--- src/rtl/contador_secuenciador.sv ---
`default_nettype none
// ============================================================================
// Module   : contador_secuenciador
// Function : Command-driven sequencer for the 16-bit mode counter. Accepts a
//            parallel load or an N-cycle run (up-1, down-1, up-3) over a
//            valid/ready handshake and reports the final count.
//            Optional build macro: SEQ_RCO_STOP_EN (stop a run early on RCO).
// Revision : 1.0 - initial release
// ============================================================================
module contador_secuenciador #(
    parameter int WIDTH = 16
) (
    input  logic             clk,
    input  logic             reset,
    input  logic             cmd_valid,
    output logic             cmd_ready,
    input  logic [1:0]       cmd_op,
    input  logic [WIDTH-1:0] cmd_data,
    output logic             enb,
    output logic [1:0]       modo,
    output logic [WIDTH-1:0] d,
    input  logic [WIDTH-1:0] q,
    input  logic             rco,
    output logic             busy,
    output logic             done,
    output logic [WIDTH-1:0] result,
    output logic             aborted
);

    localparam logic [1:0]       c_op_load = 2'b11;
    localparam logic [WIDTH-1:0] c_one     = {{(WIDTH-1){1'b0}}, 1'b1};

    typedef enum logic [1:0] {
        S_IDLE = 2'd0,
        S_LOAD = 2'd1,
        S_RUN  = 2'd2,
        S_DONE = 2'd3
    } state_t;

    state_t           r_state;
    logic [WIDTH-1:0] r_rem;
    logic             r_enb;
    logic [1:0]       r_modo;
    logic [WIDTH-1:0] r_d;
    logic             r_ready;
    logic             r_busy;
    logic             r_done;
    logic [WIDTH-1:0] r_result;
    logic             r_aborted;
    logic             w_rco_stop;

`ifdef SEQ_RCO_STOP_EN
    // RCO gates the enable combinationally so the counter never steps past
    // its terminal value; the same condition ends the run at the next edge.
    assign w_rco_stop = (r_state == S_RUN) && rco;
    assign enb        = r_enb && !w_rco_stop;
`else
    logic w_unused_rco;
    assign w_unused_rco = rco;
    assign w_rco_stop   = 1'b0;
    assign enb          = r_enb;
`endif

    always_ff @(posedge clk or posedge reset) begin
        if (reset) begin
            r_state   <= S_IDLE;
            r_rem     <= '0;
            r_enb     <= 1'b0;
            r_modo    <= c_op_load;
            r_d       <= '0;
            r_ready   <= 1'b1;
            r_busy    <= 1'b0;
            r_done    <= 1'b0;
            r_result  <= '0;
            r_aborted <= 1'b0;
        end else begin
            case (r_state)
                S_IDLE: begin
                    if (cmd_valid && r_ready) begin
                        r_ready <= 1'b0;
                        r_busy  <= 1'b1;
                        if (cmd_op == c_op_load) begin
                            r_state <= S_LOAD;
                            r_enb   <= 1'b1;
                            r_modo  <= c_op_load;
                            r_d     <= cmd_data;
                        end else if (cmd_data == '0) begin
                            // Zero-length run: nothing to count, report at once.
                            r_state   <= S_DONE;
                            r_enb     <= 1'b0;
                            r_modo    <= c_op_load;
                            r_d       <= '0;
                            r_done    <= 1'b1;
                            r_aborted <= 1'b0;
                        end else begin
                            r_state <= S_RUN;
                            r_rem   <= cmd_data;
                            r_enb   <= 1'b1;
                            r_modo  <= cmd_op;
                            r_d     <= '0;
                        end
                    end
                end

                S_LOAD: begin
                    r_state   <= S_DONE;
                    r_enb     <= 1'b0;
                    r_modo    <= c_op_load;
                    r_d       <= '0;
                    r_done    <= 1'b1;
                    r_aborted <= 1'b0;
                end

                S_RUN: begin
                    if (w_rco_stop || (r_rem == c_one)) begin
                        r_state   <= S_DONE;
                        r_enb     <= 1'b0;
                        r_modo    <= c_op_load;
                        r_done    <= 1'b1;
                        r_aborted <= w_rco_stop;
                    end else begin
                        r_rem <= r_rem - c_one;
                    end
                end

                S_DONE: begin
                    r_state  <= S_IDLE;
                    r_result <= q;
                    r_done   <= 1'b0;
                    r_ready  <= 1'b1;
                    r_busy   <= 1'b0;
                end

                default: begin
                    r_state <= S_IDLE;
                    r_enb   <= 1'b0;
                    r_modo  <= c_op_load;
                    r_d     <= '0;
                    r_ready <= 1'b1;
                    r_busy  <= 1'b0;
                    r_done  <= 1'b0;
                end
            endcase
        end
    end

    // Counter is frozen in DONE, so its live value is final while DONE is high;
    // the captured copy then holds it until the next command completes.
    assign result    = (r_state == S_DONE) ? q : r_result;
    assign modo      = r_modo;
    assign d         = r_d;
    assign cmd_ready = r_ready;
    assign busy      = r_busy;
    assign done      = r_done;
    assign aborted   = r_aborted;

endmodule
`default_nettype wire

--- config.mk ---
export PLATFORM = ihp-sg13g2
export DESIGN_NAME = contador_secuenciador
export DESIGN_NICKNAME = d
export VERILOG_FILES = /design/src/rtl/contador_secuenciador.sv
export SDC_FILE = /design/constraint.sdc
export NUM_CORES = 1
export LEC_CHECK = 0
export BUFFER_PORTS_ARGS = -buffer_cell sg13g2_buf_2
export CAP_MARGIN = 40
export CORE_MARGIN = 20
export CORE_UTILIZATION = 38
export CTS_CLUSTER_SIZE = 8
export DETAILED_ROUTE_END_ITERATION = 12
export PLACE_DENSITY = 0.57
export SYNTH_ARGS = -nofsm -noshare
export SYNTH_HDL_FRONTEND = slang
export SYNTH_SLANG_ARGS = --single-unit
export TNS_END_PERCENT = 100
--- constraint.sdc ---
create_clock -name clk -period 1.5 [get_ports clk]
set_input_delay 0.225 -clock clk [delete_from_list [all_inputs] [get_ports clk]]
set_output_delay 0.225 -clock clk [all_outputs]
set_load 0.01 [all_outputs]
==> reports/qor_table.md, run 1 <==
| Group | Metric | Value |
| --- | --- | --- |
| critical path | Startpoint type of the worst setup path | flop |
| sta | Highest clock rate | 0.729 GHz |
| power and ir drop | Total power divided by cell area | 832 mW/mm2 |
| sta | Final Max Slew Viols | 0 |
| critical path | Worst-path fanout max | 8 |
| route | Post-route DRC violation count | 0 |
| clocking | Count of H-tree levels built during CTS | 3 |
| min path | Type of the most critical hold path | in -> reg |
| die | Starting utilization of the core area | 39.1% |
| route | Vias per inst | 6.04 |
| clocking | Worst-case clock buffer depth | 2 |
| global route | Initial antenna violation count | 0 |
| die | Height of the chip | 156 um |
| critical path | Kind of end point of the critical path | primary output |
| critical path | Endpoint arrival time on the critical path | 1.15 ns |
| sta | Post-layout minimum cycle time | 1.37 ns |
| clocking | Clock buffers created by TritonCTS | 9 |
| synth | Post-synth net total | 329 |
| die | Core ar. | 0.0131 mm2 |
| final layout | Area growth syn-to-layout | 19.6% |
| final layout | Top library cells by usage in the layout, fill and taps aside | buf_2, dfrbpq_1, nand2_1 |
| synth | Cell area after synthesis | 0.00513 mm2 |
| synth | Biggest area contributors in the synthesized netlist | dfrbpq_1, mux2_1, o21ai_1, nand2_1, nor4_2 |
| place | Weighted congestion at the end of routability-driven global placement | 0.536 |
| power and ir drop | Leakage | 466 nW |
| final layout | Fraction of layout cells with a size suffix above 1 | 25.8% |
| global route | Via count of the first global-routing pass | 2575 |
| die | Well tap count | 0 |
| synth | Count of different cell masters after synthesis | 33 |
| place | IO Port Bufs | 74 |
| synth | Warnings from Yosys | 1 |
| route | Detailed-route via count | 2417 |
| die | Width of the die | 156 um |
| route | Routed wire per std cell | 27.1 um |
| synth | Number of synthesized register bits | 56 |
| synth | Synth Area per Inst | 17.6 um2 |
| clocking | TritonCTS clock tree | built |
| synth | Share of the synthesized area in the top cell type | 53.4% |
| sta | Final worst-path cycle share | 91.5% |
| die | Total die area | 0.0244 mm2 |
| sta | Total Neg Setup Slack | 0 ns |
| sta | Final clock skew | 0.00847 ns |
| global route | Overall global routing resource usage | 6.08% |
| sta | Final worst hold slack | 0.179 ns |
| route | Post-detailed-route count of antenna-violating nets | 0 |
| clocking | Worst-skew pair later-pin latency | 0.24 ns |
| die | Number of ports placed on the die boundary | 77 |
| sta | Number of max-fanout violations in the final report | 0 |
| critical path | Path type of the worst setup path | reg -> out |
| final layout | Most common cell after layout, fill and taps aside | buf_2 |
| synth | Synth Instances | 291 |
| place | HPWL after detailed placement | 8730 um |
| route | Aggregate routed wire length | 10900 um |
| clocking | Clock transition at the register clock pins on the worst setup and hold paths after CTS | 0.05 ns |
| global route | Gr ovfl total | 0 |
| final layout | Diode insertion count for antenna repair | 0 |
| sta | Final hold viol count | 0 |
| sta | Slew at the pin with the worst max-slew slack | 0.378 ns |
| synth | Sequential fraction of the synthesis area | 53.4% |
| synth | Dominant cell type by area after synthesis | dfrbpq_1 |
| die | Placement row count | 30 |
| route | First-pass iteration count of the detailed router | 4 |
| global route | Maximum number of pins on one net before global-route repair | 9 |
| route | First-iteration detailed-routing DRC count | 68 |
| clocking | Number of clock sinks | 56 |
| status | Run status | finished clean |
| sta | Max_slew headroom | 84.9% |
| final layout | Number of nets in the final layout | 440 |
| sta | Setup repair after global routing missed its margin | no |
| clocking | Cell at the root of the clock tree | buf_4 |
| global route | First-pass GRT wire length | 16600 um |
| job | Max-cap viol count | 0 |
| synth | Prevailing post-synth register cell | dfrbpq_1 |
| sta | # setup viols final | 0 |
| critical path | Required time of the worst setup path | 1.27 ns |
| power and ir drop | Largest vdd supply drop | 0.00736 V |
==> metal layers <==
layer | vias to the layer above | routed length (um) | track usage [%]
Metal1 | 1279 | - | -
Metal5 | - | 0 | 0
Metal4 | 0 | 149 | 0
Metal2 | 1110 | 5410 | 14.3
Metal3 | 28 | 5300 | 10.5
==> synthesized netlist by cell type (6+ instances only) <==
| cell | instances |
|---|---|
| dfrbpq_1 | 56 |
| nand2_1 | 46 |
| o21ai_1 | 39 |
| inv_1 | 20 |
| mux2_1 | 20 |
| nor2_1 | 14 |
| nand3_1 | 10 |
| a22oi_1 | 9 |
| buf_1 | 9 |
| nor4_2 | 7 |
| a21o_1 | 6 |
| a221oi_1 | 6 |
==> worst max-delay path: stages (launching register included) <==
cell      delay (ns)
dfrbpq_1        0.20
buf_2           0.12
buf_2           0.10
nand2_2         0.12
buf_8           0.13
mux2_1          0.14
buf_2           0.09
==> timing repair <==
action / CTS / global route
setup buffers: 0 / 1
setup endpoints to repair: 14 / 14
gates resized for setup: 2 / 5
endpoints found under the hold margin: 0 / 0
hold buffers: 0 / 0
==> final timing paths <==
path	to	from	depth (start not counted)	slack, ns
hold reg to reg	d[3]	d[3]	2	0.29
setup / recovery	result[7]	r_state[0]	6	0.13
max in group asynchronous	d[5]	reset	4	0.78
hold / removal	d[11]	cmd_data[11]	3	0.18
min in group asynchronous	d[0]	reset	3	0.39
setup reg to reg	r_rem[10]	r_state[1]	6	0.19
==> registers in the layout (all words and copies together), names as in the netlist <==
register	count
done	1
r_state	2
r_result	16
cmd_ready	1
busy	1
d	16
r_rem	16
modo	2
enb	1
==> power breakdown <==
group	switching [mW]	internal, mW
Combinational	0.733	0.697
Clock	0.318	0.222
Sequential	0.262	2.88
Total	1.31	3.80
==> stage by stage <==
step	total power [mW]	worst slack (ns)	utilization, %	cells	cell area (um2)
floorplan	3.99	0.0857	-	291	5130
global placement	4.58	0.101	45.5	390	5970
detailed placement	4.61	0.0967	45.5	390	5970
CTS	5.15	0.0496	46.5	399	6110
global route	5.39	0.0128	46.8	400	6140
finish	5.11	0.128	46.8	400	6140
==> cells by family after synthesis <==
kind of cell    Yosys count  share of synthesized area [%]
compound gates           65                           13.1
simple gates            111                           20.3
xor+xnor                  4                           1.13
mux                      20                           7.07
flops                    56                           53.4
buf+inv                  34                           4.88
other cells               1                          0.141
==> final cells by class <==
class | count | area [um2]
multi-input combinational | 200 | 2140
clock buffer | 9 | 131
tie | 1 | 7.26
fill | 793 | 6970
sequential | 56 | 2740
inverter | 20 | 109
timing repair buffer | 114 | 1020
Power figures use the tool's default switching activity.
==> inputs of run 2 (changes only) <==
--- a/config.mk
+++ b/config.mk
@@ -11,6 +11,7 @@
 export CORE_UTILIZATION = 38
 export CTS_CLUSTER_SIZE = 8
 export DETAILED_ROUTE_END_ITERATION = 12
+export MAX_ROUTING_LAYER = Metal4
 export PLACE_DENSITY = 0.57
 export SYNTH_ARGS = -nofsm -noshare
 export SYNTH_HDL_FRONTEND = slang
==> run 2 against run 1 <==
Core utilization unchanged. Worst hold slack lost 0.00057 ns. Non-clock buffer count unchanged. Sequential power about the same. Largest power group unchanged. Final cell count did not move. Die area unchanged. Global-route usage up 2.4 points. Highest routed layer unchanged. Power about the same. Register-to-register slack is essentially flat. Largest cell class unchanged. Clock skew about the same. Setup slack lost 0.0015 ns.
==> reports/qor_table.md, run 2 (synthesis results as in run 1) <==
| Group | Metric | Value | vs previous |
| --- | --- | --- | --- |
| status | Run status | finished clean | unchanged |
| route | Metal2 WL | 5460 um | was 5410 um |
| final layout | Diode insertion count for antenna repair | 0 | unchanged |
| clocking | Count of H-tree levels built during CTS | 3 | unchanged |
| critical path | Series of cell instances along the critical path | buf_2 -> buf_2 -> nand2_2 -> buf_8 -> mux2_1 -> buf_2 | unchanged |
| clocking | Number of clock sinks | 56 | unchanged |
| route | Post-detailed-route count of antenna-violating nets | 0 | unchanged |
| clocking | Worst-skew pair later-pin latency | 0.24 ns | about the same |
| power and ir drop | Largest vdd supply drop | 0.00733 V | was 0.00736 V |
| route | Post-route DRC violation count | 0 | unchanged |
| clocking | Clock buffers created by TritonCTS | 9 | unchanged |
| critical path | Worst Path Buf+Inv | 4 | unchanged |
| die | Core ar. | 0.0131 mm2 | unchanged |
| sta | Setup repair after global routing missed its margin | no | unchanged |
| global route | Maximum number of pins on one net before global-route repair | 9 | unchanged |
| sta | Highest clock rate | 0.728 GHz | was 0.729 GHz |
| sta | Max_slew headroom | 85.5% | was 84.9% |
| sta | Number of max-fanout violations in the final report | 0 | unchanged |
| sta | Final hold viol count | 0 | unchanged |
| place | Worst setup slack after placement | 0.0967 ns | unchanged |
| route | Detailed-route via count | 2427 | was 2417 |
| die | Placement row count | 30 | unchanged |
| power and ir drop | Clock network fraction of total power | 10.5% | was 10.6% |
| critical path | Worst-path fanout max | 8 | unchanged |
| final layout | Most common cell after layout, fill and taps aside | buf_2 | unchanged |
| power and ir drop | Leakage | 466 nW | unchanged |
| die | Starting utilization of the core area | 39.1% | unchanged |
| critical path | Worst-path cell with the longest stage delay | dfrbpq_1 | unchanged |
| critical path | Endpoint arrival time on the critical path | 1.15 ns | about the same |
| power and ir drop | Total power divided by cell area | 832 mW/mm2 | about the same |
| sta | Slew at the pin with the worst max-slew slack | 0.362 ns | was 0.378 ns |
| die | Height of the chip | 156 um | unchanged |
| clocking | Worst-case clock buffer depth | 2 | unchanged |
| sta | Final Worst Setup Slack | 0.126 ns | was 0.128 ns |
| die | Total die area | 0.0244 mm2 | unchanged |
| clocking | TritonCTS clock tree | built | unchanged |
| critical path | Dominant cell type by count on the critical path | buf_2 | unchanged |
| sta | Final worst-path cycle share | 91.6% | was 91.5% |
| critical path | Kind of end point of the critical path | primary output | unchanged |
| final layout | Number of nets in the final layout | 440 | unchanged |
| clocking | Number of hold buffers added after cts | 0 | unchanged |
| final layout | Layout Utilization | 46.8% | unchanged |
| sta | Final Max Slew Viols | 0 | unchanged |
| final layout | Top library cells by usage in the layout, fill and taps aside | buf_2, dfrbpq_1, nand2_1 | unchanged |
| critical path | Top Family by Delay on Critical Path | buffers and inverters | unchanged |
| route | Aggregate routed wire length | 10900 um | unchanged |
| global route | First-pass GRT wire length | 16600 um | about the same |
| final layout | Fraction of layout cells with a size suffix above 1 | 25.8% | unchanged |
| route | Vias per inst | 6.07 | was 6.04 |
| sta | Total Neg Setup Slack | 0 ns | unchanged |
| route | Amount of wire on Metal3 after detailed routing | 5300 um | about the same |
| place | Weighted congestion at the end of routability-driven global placement | 0.667 | was 0.536 |
| global route | Gr ovfl total | 0 | unchanged |
| sta | Post-layout minimum cycle time | 1.37 ns | about the same |
| die | Well tap count | 0 | unchanged |
| power and ir drop | Pint | 3.80 mW | about the same |
| die | Width of the die | 156 um | unchanged |
| power and ir drop | Switching Power | 1.31 mW | about the same |
| route | Metal4 Routed Length | 92 um | was 149 um |
| critical path | Required time of the worst setup path | 1.27 ns | about the same |
| route | Routed wire per std cell | 27.1 um | unchanged |
| route | First-iteration detailed-routing DRC count | 62 | was 68 |
| place | HPWL after detailed placement | 8730 um | unchanged |
| sta | # setup viols final | 0 | unchanged |
| global route | Via count of the first global-routing pass | 2590 | was 2575 |
| die | Number of ports placed on the die boundary | 77 | unchanged |
| sta | Final clock skew | 0.00896 ns | was 0.00847 ns |
| critical path | Critical Path Max Stage Delay | 0.20 ns | about the same |
| power and ir drop | Switching power share of the total | 25.7% | about the same |
| critical path | Startpoint type of the worst setup path | flop | unchanged |
| power and ir drop | Share of power burned in combinational logic | 28.0% | about the same |
| route | First-pass iteration count of the detailed router | 4 | unchanged |
| power and ir drop | Sequential share of power | 61.5% | was 61.4% |
| job | Max-cap viol count | 0 | unchanged |
| min path | Type of the most critical hold path | in -> reg | unchanged |
| clocking | Cell at the root of the clock tree | buf_4 | unchanged |
| critical path | Path type of the worst setup path | reg -> out | unchanged |
| place | IO Port Bufs | 74 | unchanged |
| final layout | Area growth syn-to-layout | 19.6% | unchanged |
| global route | Overall global routing resource usage | 8.46% | was 6.08% |
| clocking | Clock transition at the register clock pins on the worst setup and hold paths after CTS | 0.05 ns | about the same |
| global route | Initial antenna violation count | 0 | unchanged |
==> run 2: final timing paths <==
path | start | to | slack (ns) | cells past startpoint
worst max-delay path | r_state[0] | result[7] | 0.13 | 6
worst min-delay path | cmd_data[11] | d[11] | 0.18 | 3
worst max register to register | r_rem[0] | r_rem[14] | 0.19 | 5
worst min register to register | d[3] | d[3] | 0.29 | 2
max in group asynchronous | reset | d[5] | 0.78 | 4
min in group asynchronous | reset | d[0] | 0.39 | 3
==> run 2: timing repair <==
action,CTS,global route
resized for setup,2,5
endpoints found under the hold margin,0,0
setup endpoints to repair,14,14
setup buffers,0,1
==> run 2: layout make-up <==
class	count	area, um2
fill	793	6970
sequential	56	2740
multi-input combinational	200	2140
timing repair buffer	114	1020
clock buffer	9	131
inverter	20	109
tie	1	7.26
==> run 2: per-stage QoR <==
stage | cell area [um2] | power, mW | hold slack, ns | std cells
final | 6140 | 5.11 | 0.178 | 400
after global routing | 6140 | 5.39 | 0.156 | 400
after CTS | 6110 | 5.15 | 0.168 | 399
after detailed placement | 5970 | 4.61 | 0.278 | 390
after global placement | 5970 | 4.58 | 0.272 | 390
after floorplan | 5130 | 3.99 | 0.286 | 291
==> run 2: worst register-to-register path, stage by stage, from the launching register on <==
cell and delay (ns):
dfrbpq_1 0.26, nor4_2 0.29, nand4_1 0.28, or2_1 0.18, o21ai_1 0.09, a22oi_1 0.09
==> run 2: layer usage <==
layer,GRT usage [%],part of all wire [%],up-vias
Metal4,0,0.85,0
Metal5,-,0,-
Metal2,14.3,50,1122
Metal1,-,-,1280
Metal3,10.5,49,25
==> run 2: power groups by stage <==
stage | combinational, mW | clock, mW | sequential (mW)
after floorplan | 0.848 | 0 | 3.14
after global placement | 1.43 | 0 | 3.15
after detailed placement | 1.44 | 0 | 3.17
after CTS | 1.45 | 0.558 | 3.14
after global routing | 1.60 | 0.611 | 3.19
final | 1.43 | 0.537 | 3.14
==> inputs of run 3 (changes only) <==
--- a/config.mk
+++ b/config.mk
@@ -5,14 +5,15 @@
 export SDC_FILE = /design/constraint.sdc
 export NUM_CORES = 1
 export LEC_CHECK = 0
+export ABC_AREA = 1
 export BUFFER_PORTS_ARGS = -buffer_cell sg13g2_buf_2
 export CAP_MARGIN = 40
-export CORE_MARGIN = 20
-export CORE_UTILIZATION = 38
+export CORE_MARGIN = 25
+export CORE_UTILIZATION = 54
 export CTS_CLUSTER_SIZE = 8
 export DETAILED_ROUTE_END_ITERATION = 12
 export MAX_ROUTING_LAYER = Metal4
-export PLACE_DENSITY = 0.57
+export PLACE_DENSITY = 0.78
 export SYNTH_ARGS = -nofsm -noshare
 export SYNTH_HDL_FRONTEND = slang
 export SYNTH_SLANG_ARGS = --single-unit
==> run 3 against run 2 <==
Final area shrank 0.77%. Sequential share of layout area increased by 0.35 points. Final cell count is 8.3% higher. Die area decreased by 11%. Combinational power grew 56%. Clock power fell by 3%. Core utilization up 20 points.
==> reports/qor_table.md, run 3 <==
| Group | Metric | Value | vs previous |
| --- | --- | --- | --- |
| min path | Critical hold path startpoint | cmd_data[14] | was cmd_data[11] |
| critical path | Path type of the worst setup path | reg -> out | unchanged |
| synth | Number of synthesized register bits | 56 | unchanged |
| min path | Count of cells along the worst hold path | 3 | unchanged |
| sta | Post-layout minimum cycle time | 1.34 ns | was 1.37 ns |
| clocking | Worst-skew pair later-pin latency | 0.24 ns | about the same |
| place | Weighted congestion at the end of routability-driven global placement | 0.709 | was 0.667 |
| global route | Overall global routing resource usage | 8.99% | was 8.46% |
| route | Post-detailed-route count of antenna-violating nets | 0 | unchanged |
| synth | Synth Instances | 328 | was 291 |
| global route | Most Crowded Layer GR | Metal2 | unchanged |
| synth | Prevailing post-synth register cell | dfrbpq_1 | unchanged |
| final layout | Finished Layout Cells | 433 | was 400 |
| critical path | Startpoint type of the worst setup path | flop | unchanged |
| synth | Cell area after synthesis | 0.00516 mm2 | was 0.00513 mm2 |
| sta | Setup repair after global routing missed its margin | no | unchanged |
| critical path | Worst-path fanout max | 8 | unchanged |
| sta | Final Max Slew Viols | 0 | unchanged |
| route | First-iteration detailed-routing DRC count | 150 | was 62 |
| clocking | TritonCTS clock tree | built | unchanged |
| global route | Maximum number of pins on one net before global-route repair | 9 | unchanged |
| synth | Share of the synthesized area in the top cell type | 53.1% | was 53.4% |
| synth | Post-synth net total | 366 | was 329 |
| power and ir drop | Total power divided by cell area | 984 mW/mm2 | was 832 mW/mm2 |
| place | Worst setup slack after placement | 0.203 ns | was 0.0967 ns |
| clocking | Number of buffers added for setup after CTS | 0 | unchanged |
| critical path | Length in cells of the worst reg-to-reg path | 8 | was 5 |
| global route | Metal2 global-route usage | 16.4% | was 14.3% |
| final layout | Diode insertion count for antenna repair | 0 | unchanged |
| global route | Gr ovfl total | 0 | unchanged |
| critical path | Top Family by Delay on Critical Path | buffers and inverters | unchanged |
| die | Starting utilization of the core area | 56.3% | was 39.1% |
| route | Detailed-route via count | 2395 | was 2427 |
| global route | Metal3 GRT Util | 10.2% | was 10.5% |
| global route | Metal4 Use GR | 0% | unchanged |
| place | HPWL after detailed placement | 8310 um | was 8730 um |
| status | Run status | finished clean | unchanged |
| clocking | Clock buffers created by TritonCTS | 9 | unchanged |
| route | Vias per inst | 5.53 | was 6.07 |
| die | Total die area | 0.0218 mm2 | was 0.0244 mm2 |
| synth | Count of different cell masters after synthesis | 23 | was 33 |
| critical path | Series of cell instances along the critical path | nand2_2 -> buf_1 -> mux2_1 -> buf_2 | was buf_2 -> buf_2 -> nand2_2 -> buf_8 -> mux2_1 -> buf_2 |
| die | Height of the chip | 148 um | was 156 um |
| die | Width of the die | 148 um | was 156 um |
| power and ir drop | Total power | 6.00 mW | was 5.11 mW |
| critical path | Worst r2r dst | d[11] | was r_rem[14] |
| final layout | Area growth syn-to-layout | 18.1% | was 19.6% |
| job | Max-cap viol count | 0 | unchanged |
| min path | Type of the most critical hold path | in -> reg | unchanged |
| route | First-pass iteration count of the detailed router | 4 | unchanged |
| die | Well tap count | 0 | unchanged |
| sta | # setup viols final | 0 | unchanged |
| synth | Most repeated cell in the gate-level netlist after synthesis | nand2_1 | was dfrbpq_1 |
| sta | Final clock skew | 0.00746 ns | was 0.00896 ns |
| global route | Initial antenna violation count | 0 | unchanged |
| synth | Warnings from Yosys | 1 | unchanged |
| die | Core ar. | 0.00916 mm2 | was 0.0131 mm2 |
| critical path | Worst-path cell with the longest stage delay | dfrbpq_1 | unchanged |
| critical path | Setup slack of the worst register-to-register path | 0.16 ns | was 0.19 ns |
| power and ir drop | Leakage | 226 nW | was 466 nW |
| sta | Final worst-path cycle share | 89.6% | was 91.6% |
| clocking | Worst-case clock buffer depth | 2 | unchanged |
| clocking | Count of H-tree levels built during CTS | 3 | unchanged |
| clocking | Number of clock sinks | 56 | unchanged |
| synth | Sequential fraction of the synthesis area | 53.1% | was 53.4% |
| clocking | Clock transition at the register clock pins on the worst setup and hold paths after CTS | 0.05 ns | about the same |
| sta | Highest clock rate | 0.744 GHz | was 0.728 GHz |
| final layout | Layout Utilization | 66.5% | was 46.8% |
| sta | Slew at the pin with the worst max-slew slack | 0.320 ns | was 0.362 ns |
| min path | Endpoint, Worst Hold | d[14] | was d[11] |
| sta | Total Neg Setup Slack | 0 ns | unchanged |
| synth | Dominant cell type by area after synthesis | dfrbpq_1 | unchanged |
| route | Routed wire per std cell | 23.4 um | was 27.1 um |
| final layout | Number of nets in the final layout | 473 | was 440 |
| sta | Number of max-fanout violations in the final report | 0 | unchanged |
| synth | Biggest area contributors in the synthesized netlist | dfrbpq_1, nand2_1, o21ai_1, mux2_1, nor2_1 | was dfrbpq_1, mux2_1, o21ai_1, nand2_1, nor4_2 |
| critical path | Endpoint arrival time on the critical path | 1.12 ns | was 1.15 ns |
| final layout | Top library cells by usage in the layout, fill and taps aside | buf_2, nand2_1, dfrbpq_1 | was buf_2, dfrbpq_1, nand2_1 |
| place | IO Port Bufs | 74 | unchanged |
| critical path | Kind of end point of the critical path | primary output | unchanged |
| sta | Final Worst Setup Slack | 0.156 ns | was 0.126 ns |
| critical path | Required time of the worst setup path | 1.27 ns | about the same |
| clocking | Cell at the root of the clock tree | buf_4 | unchanged |
| place | Number of placed cells counting well taps | 424 | was 390 |
| sta | Max_slew headroom | 87.2% | was 85.5% |
| final layout | Most common cell after layout, fill and taps aside | buf_2 | unchanged |
| die | Number of ports placed on the die boundary | 77 | unchanged |
| global route | Via count of the first global-routing pass | 2534 | was 2590 |
| critical path | Worst Path Buf+Inv | 2 | was 4 |
| die | Placement row count | 25 | was 30 |
| global route | First-pass GRT wire length | 15800 um | was 16600 um |
| final layout | Fraction of layout cells with a size suffix above 1 | 26.1% | was 25.8% |
| critical path | Critical R2R Launch | r_state[1] | was r_rem[0] |
| power and ir drop | Largest vdd supply drop | 0.00678 V | was 0.00733 V |
| critical path | Critical Path Max Stage Delay | 0.24 ns | was 0.20 ns |
| sta | Final hold viol count | 0 | unchanged |
| route | Aggregate routed wire length | 10100 um | was 10900 um |
| synth | Leading cell types by count after synthesis | nand2_1, dfrbpq_1, o21ai_1 | was dfrbpq_1, nand2_1, o21ai_1 |
| route | Post-route DRC violation count | 0 | unchanged |
| synth | Synth Area per Inst | 15.7 um2 | was 17.6 um2 |
==> run 3: cell count changes in the layout (fill, tap and decap cells not counted), sizes merged, moves of 10 or more <==
cell   delta
a21oi    +10
inv      +15
nand2    +25
nand3    +11
nor2     +28
nor4     -12
==> run 3: metrics by stage <==
stage          area (um2)  hold WS (ns)
6_report             6100         0.174
5_1_grt              6100         0.161
4_1_cts              6090         0.158
3_5_place_dp         5960         0.281
3_3_place_gp         5950         0.280
2_1_floorplan        5160         0.265
==> run 3: final cells by class <==
| type | count | area, um2 |
|---|---|---|
| sequential | 56 | 2740 |
| inverter | 35 | 196 |
| tie | 1 | 7.26 |
| fill | 460 | 3070 |
| multi-input combinational | 224 | 2080 |
| clock buffer | 9 | 131 |
| timing repair buffer | 108 | 940 |
==> run 3: timing repair <==
| action | CTS | global route |
|---|---|---|
| hold buffers | 0 | 0 |
| gates resized for setup | 0 | 1 |
| endpoints found under the setup margin | 0 | 11 |
==> run 3: routing by layer <==
metal   routed length, um  vias up
Metal3               4610       31
Metal2               5400     1062
Metal4                104        0
Metal5                  0        -
Metal1                  -     1302
==> run 3: cells by family after synthesis <==
family                 Yosys count  share of synthesized area (%)
buffers and inverters           47                           6.50
AND/OR/NAND/NOR                153                           24.4
XOR/XNOR                         3                          0.844
multiplexers                    16                           5.62
flip-flops                      56                           53.1
other                            1                          0.141
AO/OA/AOI/OAI                   52                           9.31
==> run 3: worst max path at each step <==
stage                           start         to  cells past startpoint  slack [ns]
after floorplan                 reset       busy                      1        0.09
after CTS                  r_state[1]  result[7]                      4        0.04
after detailed placement  cmd_data[3]   r_rem[4]                     11        0.20
final                      r_state[0]  result[7]                      4        0.16
after global placement    cmd_data[9]   r_rem[5]                     11        0.25
after global routing       r_state[1]  result[7]                      4        0.05
==> run 3: worst reg2reg max path: stages, from the launching register on <==
cell and delay [ns]:
dfrbpq_1 0.24, nor2_2 0.09, inv_1 0.07, a21oi_1 0.07, nor2_1 0.28, buf_8 0.16, buf_1 0.14, nand3_1 0.11
o21ai_1 0.06
==> run 3: power by group <==
part | switching, mW | internal [mW]
sequential | 0.227 | 3.02
combinational | 1.25 | 0.981
clock | 0.302 | 0.221
total | 1.78 | 4.22
